==> src/rtl/fas_serial.sv <==
// Bit-serial adder/subtractor. One operand bit per clock, LSB first, with a
// registered carry/borrow. Results are published only when the last bit is done.

module fas_bit (
    input  logic ai,
    input  logic bi,
    input  logic c,
    input  logic sub,
    output logic sum,
    output logic co
);
    always_comb begin
        sum = ai ^ bi ^ c;
        co  = sub ? ((~ai & (bi | c)) | (bi & c))
                  : ((ai & bi) | (c & (ai | bi)));
    end
endmodule

module fas_serial #(
    parameter int WIDTH = 8
) (
    input  logic             clk,
    input  logic             rst,
    input  logic             start,
    input  logic             a_ns,
    input  logic [WIDTH-1:0] a,
    input  logic [WIDTH-1:0] b,
    input  logic             cin,
    output logic             busy,
    output logic             done,
    output logic [WIDTH-1:0] s,
    output logic             cout,
    output logic             ovf
);
    localparam int CW = $clog2(WIDTH);

    typedef enum logic [1:0] {IDLE, RUN, DONE} state_t;

    state_t           state, state_nx;
    logic [WIDTH-1:0] a_sh, b_sh;
    logic [WIDTH-2:0] s_sh;
    logic [CW-1:0]    cnt;
    logic             c_r, sub_r;
    logic             sum, co, last;

    fas_bit u_bit (
        .ai  (a_sh[0]),
        .bi  (b_sh[0]),
        .c   (c_r),
        .sub (sub_r),
        .sum (sum),
        .co  (co)
    );

    assign last = (cnt == CW'(WIDTH - 1));
    assign busy = (state == RUN);
    assign done = (state == DONE);

    always_ff @(posedge clk) begin
        if (rst) state <= IDLE;
        else     state <= state_nx;
    end

    always_comb begin
        state_nx = state;
        case (state)
            IDLE, DONE: state_nx = start ? RUN : IDLE;
            RUN:        if (last) state_nx = DONE;
            default:    state_nx = IDLE;
        endcase
    end

    always_ff @(posedge clk) begin
        if (rst) begin
            a_sh  <= '0;
            b_sh  <= '0;
            s_sh  <= '0;
            cnt   <= '0;
            c_r   <= 1'b0;
            sub_r <= 1'b0;
            s     <= '0;
            cout  <= 1'b0;
            ovf   <= 1'b0;
        end else if (state != RUN && start) begin
            a_sh  <= a;
            b_sh  <= b;
            sub_r <= ~a_ns;
            c_r   <= cin;
            cnt   <= '0;
        end else if (state == RUN) begin
            a_sh <= a_sh >> 1;
            b_sh <= b_sh >> 1;
            c_r  <= co;
            cnt  <= cnt + CW'(1);
            // Partial sums stay in s_sh; s only moves on the final bit.
            s_sh <= (s_sh >> 1) | ((WIDTH-1)'(sum) << (WIDTH - 2));
            if (last) begin
                s    <= {sum, s_sh};
                cout <= co;
                // On the last bit a_sh[0]/b_sh[0] are the operand sign bits.
                ovf  <= sub_r ? ((a_sh[0] != b_sh[0]) && (sum != a_sh[0]))
                              : ((a_sh[0] == b_sh[0]) && (sum != a_sh[0]));
            end
        end
    end
endmodule

==> config.mk <==
export PLATFORM = asap7
export DESIGN_NAME = fas_serial
export DESIGN_NICKNAME = d
export VERILOG_FILES = /design/src/rtl/fas_serial.sv
export SDC_FILE = /design/constraint.sdc
export NUM_CORES = 1
export LEC_CHECK = 0
export ABC_AREA = 1
export BUFFER_PORTS_ARGS = -buffer_cell BUFx2_ASAP7_75t_R
export CAP_MARGIN = 20
export CORE_MARGIN = 1.5
export CORE_UTILIZATION = 55
export CORNER = BC
export CTS_BUF_LIST = BUFx8_ASAP7_75t_R
export DETAILED_ROUTE_END_ITERATION = 10
export PLACE_DENSITY = 0.79
export SETUP_SLACK_MARGIN = 50.0
export SYNTH_ARGS = -nofsm -noshare
export SYNTH_HDL_FRONTEND = slang
export SYNTH_HIERARCHICAL = 1
export SYNTH_MINIMUM_KEEP_SIZE = 0
export SYNTH_SLANG_ARGS = --single-unit
==> constraint.sdc <==
# times in ps, capacitances in fF
create_clock -name clk -period 200 [get_ports clk]
set_clock_uncertainty 5 [all_clocks]
set_input_delay 40 -clock clk [delete_from_list [all_inputs] [get_ports clk]]
set_output_delay 40 -clock clk [all_outputs]
set_load 3 [all_outputs]
==> results of run 1 <==
[cell families after synthesis]
logic type	share of synthesized area
and+or+nand+nor	0.2268
AOI/OAI and AO/OA	0.2626
buffers and inverters	0.08454
DFF	0.3978
xor gates and xnor gates	0.02834
[metal layers]
| metal | global-route usage | up-vias |
|---|---|---|
| M7 | 0 | - |
| M4 | 0.02604 | 20 |
| M2 | 0.1159 | 1047 |
| M3 | 0.1211 | 88 |
| M5 | 0.02385 | 0 |
| M1 | - | 845 |
| M6 | 0 | 0 |
[through the flow]
| step | area [um^2] | utilization | hold WS, ps | worst slack, ps | power, mW |
|---|---|---|---|---|---|
| final | 38.40 | 0.7560 | 13.41 | 33.89 | 0.7264 |
| after detailed placement | 32.99 | 0.6495 | 30.21 | 34.56 | 0.4563 |
| after global placement | 32.99 | 0.6495 | 30.12 | 35.76 | 0.4558 |
| after CTS | 36.46 | 0.7179 | 13.61 | 34.20 | 0.7086 |
| after floorplan | 29.60 | - | 28.99 | 40.43 | 0.4402 |
| after global routing | 38.40 | 0.7560 | 13.84 | 31.17 | 0.7419 |
[sequential cells by signal, summed over array words and instances, names as in the netlist, 2 cells and up]
register and flops:
a_sh 8, b_sh 8, cnt 3, s 8
s_sh 7, state 2
[path summary, 6_finish.rpt]
| path | cells after the start | slack, ps | from | end |
|---|---|---|---|---|
| max | 3 | 34 | state[1] | done |
| min | 3 | 13 | b[6] | b_sh[6] |
| max reg2reg | 7 | 35 | state[0] | cnt[1] |
| min reg2reg | 1 | 31 | s_sh[0] | s_sh[0] |
[what timing repair did]
item / in CTS / in global routing
resized for setup: 20 / 18
pin swaps: 2 / 2
setup endpoints to repair: 32 / 39
setup buffers: 16 / 10
gates cloned: 2 / 2
[area by class of cell]
type / count / area share
well taps: 52 / 0.03948
flip-flops and latches: 40 / 0.3041
repair buffers: 69 / 0.1746
clock buffers: 6 / 0.02733
multi-input cells: 146 / 0.4134
inverters: 32 / 0.03872
clock inverters: 2 / 0.002278
[power groups by stage]
stage	clock network (mW)	logic, mW	registers (mW)
floorplan	0	0.100	0.340
global placement	0	0.115	0.341
detailed placement	0	0.115	0.341
CTS	0.240	0.137	0.331
global route	0.248	0.162	0.332
finish	0.239	0.156	0.331
[placed cells by master, fill, tap and decap left out, drive strengths merged]
cell type,synthesis,layout
AND2,5,5
AND3,5,5
AO21,2,2
AOI21,35,35
BUF,11,75
DFFHQN,40,40
INV,32,34
NAND2,34,34
NOR2,24,24
OA21,20,20
OAI21,12,12
OR2,4,4
XNOR2,2,2
XOR2,3,3
[worst min-delay path, cell delays in order]
cell	delay (ps)
BUFx2	11
AOI21x1	8
AOI21x1	6
==> summary.md, run 1 <==
| Metric | Value |
|---|---|
| Status | completed |
| Clock share of power | 0.329 |
| Top-count cell post-synth | DFFHQNx1 |
| Inserted Clock Buffers | 5 |
| Vias per inst | 5.764 |
| Crit path max-delay family | flip-flops |
| H-tree Lvls | 2 |
| CTS tree | built |
| Die height | around 10 um |
| Setup CP Type | flop to output pin |
| Setup crit end kind | output pin |
| M3 wire len | around 260 um |
| Sw Share | 0.2603 |
| CTS Buffer Depth | 2 |
| Finished Layout Cells | between 300 and 400 |
| Max Clk Rate | 6.020 GHz |
| Yosys warnings | 33 |
| M4 WL post-DR | between 40 and 50 um |
| Syn Std Cell Area | roughly 29 um^2 |
| Avg Inst Size Synth | 0.1280 um^2 |
| Die Wd | 10.30 um |
| Ys flop type | DFFHQNx1 |
| DR iter-0 viols | 38 |
| Syn_nets | 250 |
| Antenna cell count | 0 |
| Ratio of cells with drive above 1 in the final layout | 0.4475 |
| Row count | 26 |
| Max stage delay on crit path | between 40 and 50 ps |
| Clock slew at reported path FFs | around 12 ps |
| DP Cell Count | ~300 |
| Routed via count | 2000 |
| # DRC | 0 |
| Startpoint Class | flop |
| Final setup vio count | 0 |
| Synth top area share | 0.3978 |
| Routed Antenna Nets | 0 |
| Wl on M2 | roughly 190 um |
| Gr usage total | 0.05905 |
| Crit-path most repeated cell | BUFx6f |
| Max Cap Viol | 0 |
| FF+latch area | about 12 um^2 |
| Pleak | about 26 nW |
| Fin crit share | 0.8306 |
| Cell chain of the critical path | BUFx6f > NOR2x2 > BUFx6f |
| Max Used Layer | M5 |
| Syn Inst Count | about 230 |
| TritonRoute pass-1 iters | 3 |
| Final Wtd Congestion | roughly 0.49 |
| Max transition margin | 0.7532 |
| HPWL Detailed | around 330 um |
| Hold Crit Class | input port to flop |
| First-pass GRT wire length | just over 800 um |
| Synth top area cells | DFFHQNx1 40%, AOI21x1 14%, NAND2x1 9.5% |
| Cell taking the most area after synthesis | DFFHQNx1 |
| Initial Util | 0.5772 |
| Largest net degree at the start of global routing | 26 |
| Final critical-path required period | between 150 and 200 ps |
| Post-synth top cells | 40 x DFFHQNx1, 35 x AOI21x1, 32 x NAND2x1 |
| Die footprint | 106.1 um^2 |
| Int Pwr | ~0.54 mW |
| # nets final | about 320 |
| Sink Count | 40 |
| Hold Violations, Final | 0 |
| Filler instances | around 260 |
| Peak supply drop | roughly 5100 uV |
| Library cells used by synthesis | 21 |
| Pwr dens | 18910 nW/um^2 |
| Setup_tns | 0 ps |
| Crit-path slowest cell | DFFHQNx2 |
| Routed WL per cell | ~1.5 um |
| Post-synthesis sequential area ratio | 0.3978 |
| #FFs+latches synth | 40 |
| Fraction of registers with async set/reset | 0 |
| Clock root cell | BUFx8 |
| Crit path arrival time | between 100 and 150 ps |
| Data required, critical path | 155 ps |
| Final Max Tran Viols | 0 |
| Logic gate share of total power | 0.215 |
| P_sw | 0.1891 mW |
| Sequential share of power | 0.456 |
| Vias in the first global route | about 1800 |
| Placeable Area | ~50 um^2 |
| Overflow after GRT | 0 |
| Area of the multi-input gates | approximately 16 um^2 |
| Worst-margin pin slew | a little under 80 ps |
| # port buffers | 32 |
| Post-CTS Hold Buffers | 0 |
| Unrepaired setup endpoints after global routing | true |
| Worst Path Max Fanout | 2 |
| Skew-Pair Late Insertion Delay | roughly 36 ps |
| Top Ports | 33 |
| Buf/Inv on CP | 2 |
| Area delta synth->final | 30.98% |
| Total wire length | about 510 um |
(Power assumes the default switching activity.)
==> run 2: changes to the inputs <==
- clock period: 200 -> 170 ps (I/O delays scaled with it)
==> run 2 against run 1 <==
Against the previous run:
- critical path type is now flop to flop
- final cell count up 4.6%
- cell area up 6.9%
- wire length grew 19%
- power increased by 19%
- setup slack worse by 24 ps
- highest routed layer unchanged
- via count rose by 8.4%
- largest power group unchanged
==> summary.md, run 2 (synthesis gave the netlist of run 1 again) <==
| Metric | Value |
|---|---|
| Area delta synth->final | 40.08% |
| P_sw | 0.2419 mW (+28%) |
| Hold Violations, Final | 0 (unchanged) |
| Sink Count | 40 (unchanged) |
| Die footprint | 106.1 um^2 (unchanged) |
| H-tree Lvls | 2 (unchanged) |
| Status | completed |
| HPWL Detailed | 352.9 um (+5.8%) |
| Unrepaired setup endpoints after global routing | true |
| Routed WL per cell | 1.667 um (+13%) |
| Data required, critical path | 194 ps (+39 ps) |
| CTS tree | built |
| Largest net degree at the start of global routing | 26 (unchanged) |
| Int Pwr | 0.6232 mW (+16%) |
| Largest registers | a_sh (8), b_sh (8), s (8) |
| Worst-margin pin slew | 63.19 ps (-15.78 ps) |
| Routed Antenna Nets | 0 (unchanged) |
| Peak supply drop | 7310 uV (+44%) |
| Final critical-path required period | 160.6 ps |
| Inserted Clock Buffers | 5 (unchanged) |
| Initial Util | 0.5772 (unchanged) |
| Final Max Tran Viols | 0 (unchanged) |
| Ratio of cells with drive above 1 in the final layout | 0.5016 (+0.05415) |
| Gr usage total | 0.07136 (+0.01231) |
| First-pass GRT wire length | 996 um (+21%) |
| Worst Path Max Fanout | 6 (+4) |
| Clock share of power | 0.311 (-0.018) |
| Clock root cell | BUFx8 |
| Skew-Pair Late Insertion Delay | 36 ps (about the same) |
| Setup CP Type | flop to flop |
| Placeable Area | 50.80 um^2 (unchanged) |
| Max transition margin | 0.8025 (+0.04932) |
| Worst setup margin | 9.393 ps (-24.50 ps) |
| Setup_tns | 0 ps (unchanged) |
| Total wire length | 605 um (+19%) |
| Row count | 26 (unchanged) |
| TritonRoute pass-1 iters | 2 (-1) |
| CTS Buffer Depth | 2 (unchanged) |
| Vias in the first global route | 2181 (+19%) |
| Hold Crit Class | input port to flop |
| Top Ports | 33 (unchanged) |
| Sequential share of power | 0.451 (-0.005) |
| Routed via count | 2168 (+8.4%) |
| Reg2reg path depth | 6 (-1) |
| Final Wtd Congestion | 0.5095 (+4.1%) |
| Filler instances | 208 (-19%) |
| # port buffers | 32 (unchanged) |
| # nets final | 331 (+5.1%) |
| # DRC | 0 (unchanged) |
| Antenna cell count | 0 (unchanged) |
| Die height | 10.30 um (unchanged) |
| Crit path arrival time | 185 ps (+64 ps) |
| Setup crit end kind | flop |
| Startpoint Class | flop |
| Place WS | 8.062 ps (-26.50 ps) |
| Most frequent cells in the layout | 39 x DFFHQNx1, 39 x BUFx3, 35 x AOI21x1 |
| Max Cap Viol | 0 (unchanged) |
| Max Clk Rate | between 6 and 7 GHz |
| Pwr dens | 21060 nW/um^2 (+11%) |
| Vias per inst | 5.972 (+3.6%) |
| Pleak | 29.43 nW (+13%) |
| Final setup vio count | 0 (unchanged) |
| Sw Share | 0.2796 (+0.01929) |
| FF+latch area | 11.68 um^2 (unchanged) |
| DR iter-0 viols | 56 (+47%) |
| Total power | 0.8651 mW (+19%) |
| Die Wd | 10.30 um (unchanged) |
| Post-CTS Hold Buffers | 0 (unchanged) |
| Fin crit share | 0.9447 |
| Worst hold path depth | 3 (unchanged) |
| Clock slew at reported path FFs | 13 ps (about the same) |
| Overflow after GRT | 0 (unchanged) |
| Area of the multi-input gates | 16.29 um^2 (+2.6%) |
| Logic gate share of total power | 0.238 (+0.023) |
==> run 2: cell types whose count changed in the layout (fill, tap and decap cells not counted), sizes merged <==
cell / change
BUF: +15
INV: +1
==> run 2: layer usage <==
metal,part of all wire,track usage,routed length (um),vias up
M7,0,0,0,-
M6,0,0,0,0
M5,0.026,0.01808,16,0
M4,0.078,0.02604,47,22
M3,0.53,0.1600,323,100
M2,0.36,0.1385,217,1171
M1,-,-,-,875
==> run 2: final timing paths <==
| kind | from | to | slack, ps |
|---|---|---|---|
| min reg2reg | s_sh[0] | s_sh[0] | 32 |
| max reg2reg | state[1] | s_sh[3] | 9 |
| max | state[1] | s_sh[3] | 9 |
| min | b[4] | b_sh[4] | 5 |
==> run 2: area by class of cell <==
type | instances | share of cell area
clock buffer | 5 | 0.02130
clock inverter | 3 | 0.004260
inverter | 32 | 0.03727
multi-input combinational | 146 | 0.3965
sequential | 40 | 0.2843
tap | 52 | 0.03692
timing repair buffer | 85 | 0.2194
==> run 2: repair_timing <==
item,in CTS,in global routing
gates resized for setup,44,11
setup endpoints to repair,52,52
setup buffers,33,5
pin swaps,12,17
cloned,4,0
==> run 2: power groups by stage <==
stage | clock network (mW) | registers [mW] | logic, mW
6_report | 0.269 | 0.390 | 0.206
5_1_grt | 0.279 | 0.391 | 0.213
4_1_cts | 0.267 | 0.389 | 0.189
3_5_place_dp | 0 | 0.400 | 0.146
3_3_place_gp | 0 | 0.400 | 0.145
2_1_floorplan | 0 | 0.400 | 0.120
==> run 2: worst max-delay path, cell delays in order (launching register included) <==
cell      delay (ps)
DFFHQNx2          47
BUFx6f            18
NAND2x2           16
BUFx3             18
BUFx6f            15
OA21x2            18
OA21x2            16
==> run 2: per-stage QoR <==
stage / cells / area (um^2) / util / hold slack, ps
after CTS: 358 / 39.88 / 0.7850 / 6.901
final: 363 / 41.07 / 0.8086 / 4.535
after global placement: 313 / 33.67 / 0.6627 / 30.98
after floorplan: 229 / 29.77 / - / 29.66
after detailed placement: 313 / 33.67 / 0.6627 / 31.86
after global routing: 363 / 41.07 / 0.8086 / 4.214
==> run 3: changes to the inputs <==
- CORE_UTILIZATION: 55 -> 35
- PLACE_DENSITY: 0.79 -> 0.58
- clock period: 170 -> 140 ps (I/O delays scaled with it)
==> run 3 against run 2 <==
Against the previous run:
- the flow now finishes with violations (setup timing)
- non-clock buffer count increased by 5
- flip-flop and latch count stayed put
- cell area rose by 0.18%
- setup slack got worse by 34 ps
- critical endpoint is now b_sh[5]
==> summary.md, run 3 (synthesis gave the netlist of run 1 again) <==
| Metric | Value |
|---|---|
| Hold Startpoint | a[5] |
| Largest registers | a_sh (8), b_sh (8), s (8) |
| Gr usage total | 0.04652 (-0.02485) |
| Max transition margin | 0.8082 (+0.005691) |
| CTS Buffer Depth | 2 (unchanged) |
| # nets final | 336 (+1.5%) |
| Commonest non-fill, non-tap cell in the layout | BUFx3 |
| Final setup vio count | 41 (+41) |
| R2R setup slack | -25 ps (-34 ps) |
| Die footprint | 147.7 um^2 (+39%) |
| Crit path arrival time | 187 ps (+2 ps) |
| Crit-path slowest cell | DFFHQNx2 |
| Reg2reg end | b_sh[5] |
| Post-layout util | 0.5060 (-0.3025) |
| Total wire length | 537 um (-11%) |
| TritonRoute pass-1 iters | 2 (unchanged) |
| Startpoint Class | flop |
| Filler instances | 453 (+120%) |
| Reg2reg path depth | 7 (+1) |
| Failing checks | setup timing |
| Unrepaired setup endpoints after global routing | true |
| M3 wire len | 269 um (-17%) |
| Inserted Clock Buffers | 5 (unchanged) |
| Row count | 33 (+27%) |
| M4 WL post-DR | 35 um (-26%) |
| Crit-path most repeated cell | BUFx6f |
| Pwr dens | 25500 nW/um^2 (+21%) |
| Routed via count | 2034 (-6.2%) |
| Routed WL per cell | 1.406 um (-16%) |
| Total power | 1.049 mW (+21%) |
| Vias per inst | 5.325 (-11%) |
| Worst-margin pin slew | 61.37 ps (-1.821 ps) |
| Overflow after GRT | 0 (unchanged) |
| Crit path max-delay family | flip-flops |
| Most frequent cells in the layout | 45 x BUFx3, 39 x DFFHQNx1, 35 x AOI21x1 |
| Cell chain of the critical path | BUFx6f > BUFx6f > NAND2x2 > NAND2x2 > BUFx6f > OA21x2 > AOI21x1 |
| Max Clk Rate | 6.057 GHz (-2.7%) |
| Max stage delay on crit path | 46 ps (about the same) |
| # port buffers | 32 (unchanged) |
| HPWL Detailed | 400.3 um (+13%) |
| Data required, critical path | 162 ps (-32 ps) |
| Pleak | 29.50 nW (+0.25%) |
| Worst Path Max Fanout | 6 (unchanged) |
| Area delta synth->final | 40.33% |
| Largest net degree at the start of global routing | 15 (-42%) |
| Fin crit share | 1.179 (+0.2346) |
| Hold Crit Class | input port to flop |
| Die Wd | 12.15 um (+18%) |
| Buf/Inv on CP | 3 (unchanged) |
| Final Max Tran Viols | 0 (unchanged) |
| DR iter-0 viols | 39 (-30%) |
| Max Cap Viol | 0 (unchanged) |
| Setup CP Type | flop to flop |
| Antenna cell count | 0 (unchanged) |
| Clock slew at reported path FFs | 13 ps (about the same) |
| Hold endpoint | a_sh[5] |
| Skew-Pair Late Insertion Delay | 36 ps (about the same) |
| Placeable Area | 81.31 um^2 (+60%) |
| H-tree Lvls | 2 (unchanged) |
| Wl on M2 | 212 um (-2.3%) |
| Hold Violations, Final | 0 (unchanged) |
| Vias in the first global route | 2028 (-7.0%) |
| Worst hold path depth | 3 (unchanged) |
| CTS tree | built |
| Final Wtd Congestion | 0.5026 (-1.4%) |
| Final critical-path required period | 165.1 ps (+4.497 ps) |
| Clock root cell | BUFx8 |
| Ratio of cells with drive above 1 in the final layout | 0.4747 (-0.02692) |
| Sink Count | 40 (unchanged) |
| Status | finished with violations |
| First-pass GRT wire length | 904 um (-9.2%) |
| Die height | 12.15 um (+18%) |
| Initial Util | 0.3606 (-0.2166) |
| Routed Antenna Nets | 0 (unchanged) |
| FF-to-FF Start | state[1] |
| Worst setup margin | -25.10 ps (-34.50 ps) |
| # DRC | 0 (unchanged) |
| Setup crit end kind | flop |
| Peak supply drop | 7202 uV (-1.5%) |
| Top Ports | 33 (unchanged) |
[run 3: timing repair]
action                     CTS  global route
resized for setup           31            11
setup buffers               15             4
hold buffers                 0             0
gates cloned                 2             0
pin swaps                   11             6
setup endpoints to repair   52            52
[run 3: stage by stage]
stage	cell area (um^2)	TNS [ps]	instances	worst slack (ps)	hold slack [ps]
2_1_floorplan	29.71	-481.3	229	-19.56	26.13
3_3_place_gp	36.58	-160.0	353	-10.94	31.31
3_5_place_dp	36.58	-191.6	353	-12.25	31.00
4_1_cts	40.27	-719.7	378	-25.03	0.7386
5_1_grt	41.14	-1000	382	-31.68	0.1983
6_report	41.14	-727.9	382	-25.10	0.6021
[run 3: how the worst max path moves through the flow]
stage                  start  cells past startpoint  endpoint
floorplan            a_sh[0]                      7       ovf
global placement         c_r                      7       ovf
detailed placement       c_r                      7       ovf
CTS                 state[0]                      4      busy
global route        state[1]                      7   b_sh[5]
finish              state[1]                      7   b_sh[5]
[run 3: power breakdown]
group / switching [mW] / total [mW] / internal (mW)
registers: 0.0124 / 0.472 / 0.460
clock network: 0.153 / 0.351 / 0.198
logic: 0.111 / 0.226 / 0.115
total: 0.276 / 1.05 / 0.773
[run 3: worst register-to-register path, stage by stage (launching register included)]
cell and delay (ps):
DFFHQNx2 46, BUFx6f 17, BUFx6f 12, NAND2x2 17
NAND2x2 14, BUFx6f 18, OA21x2 19, AOI21x1 8
[run 3: routing by layer]
| layer | vias to the layer above | part of all wire | global-route usage |
|---|---|---|---|
| M6 | 0 | 0 | 0 |
| M5 | 0 | 0.035 | 0.01377 |
| M2 | 1072 | 0.39 | 0.09713 |
| M4 | 18 | 0.065 | 0.02005 |
| M7 | - | 0 | 0 |
| M3 | 58 | 0.50 | 0.09505 |
| M1 | 886 | - | - |
[run 3: area by class of cell]
| cell class | instances | area [um^2] | share of cell area |
|---|---|---|---|
| timing repair buffer | 90 | 9.156 | 0.2225 |
| clock buffer | 6 | 1.050 | 0.02551 |
| clock inverter | 2 | 0.1166 | 0.002835 |
| sequential | 40 | 11.68 | 0.2838 |
| multi-input combinational | 146 | 15.70 | 0.3816 |
| inverter | 32 | 1.516 | 0.03685 |
| tap | 66 | 1.925 | 0.04678 |
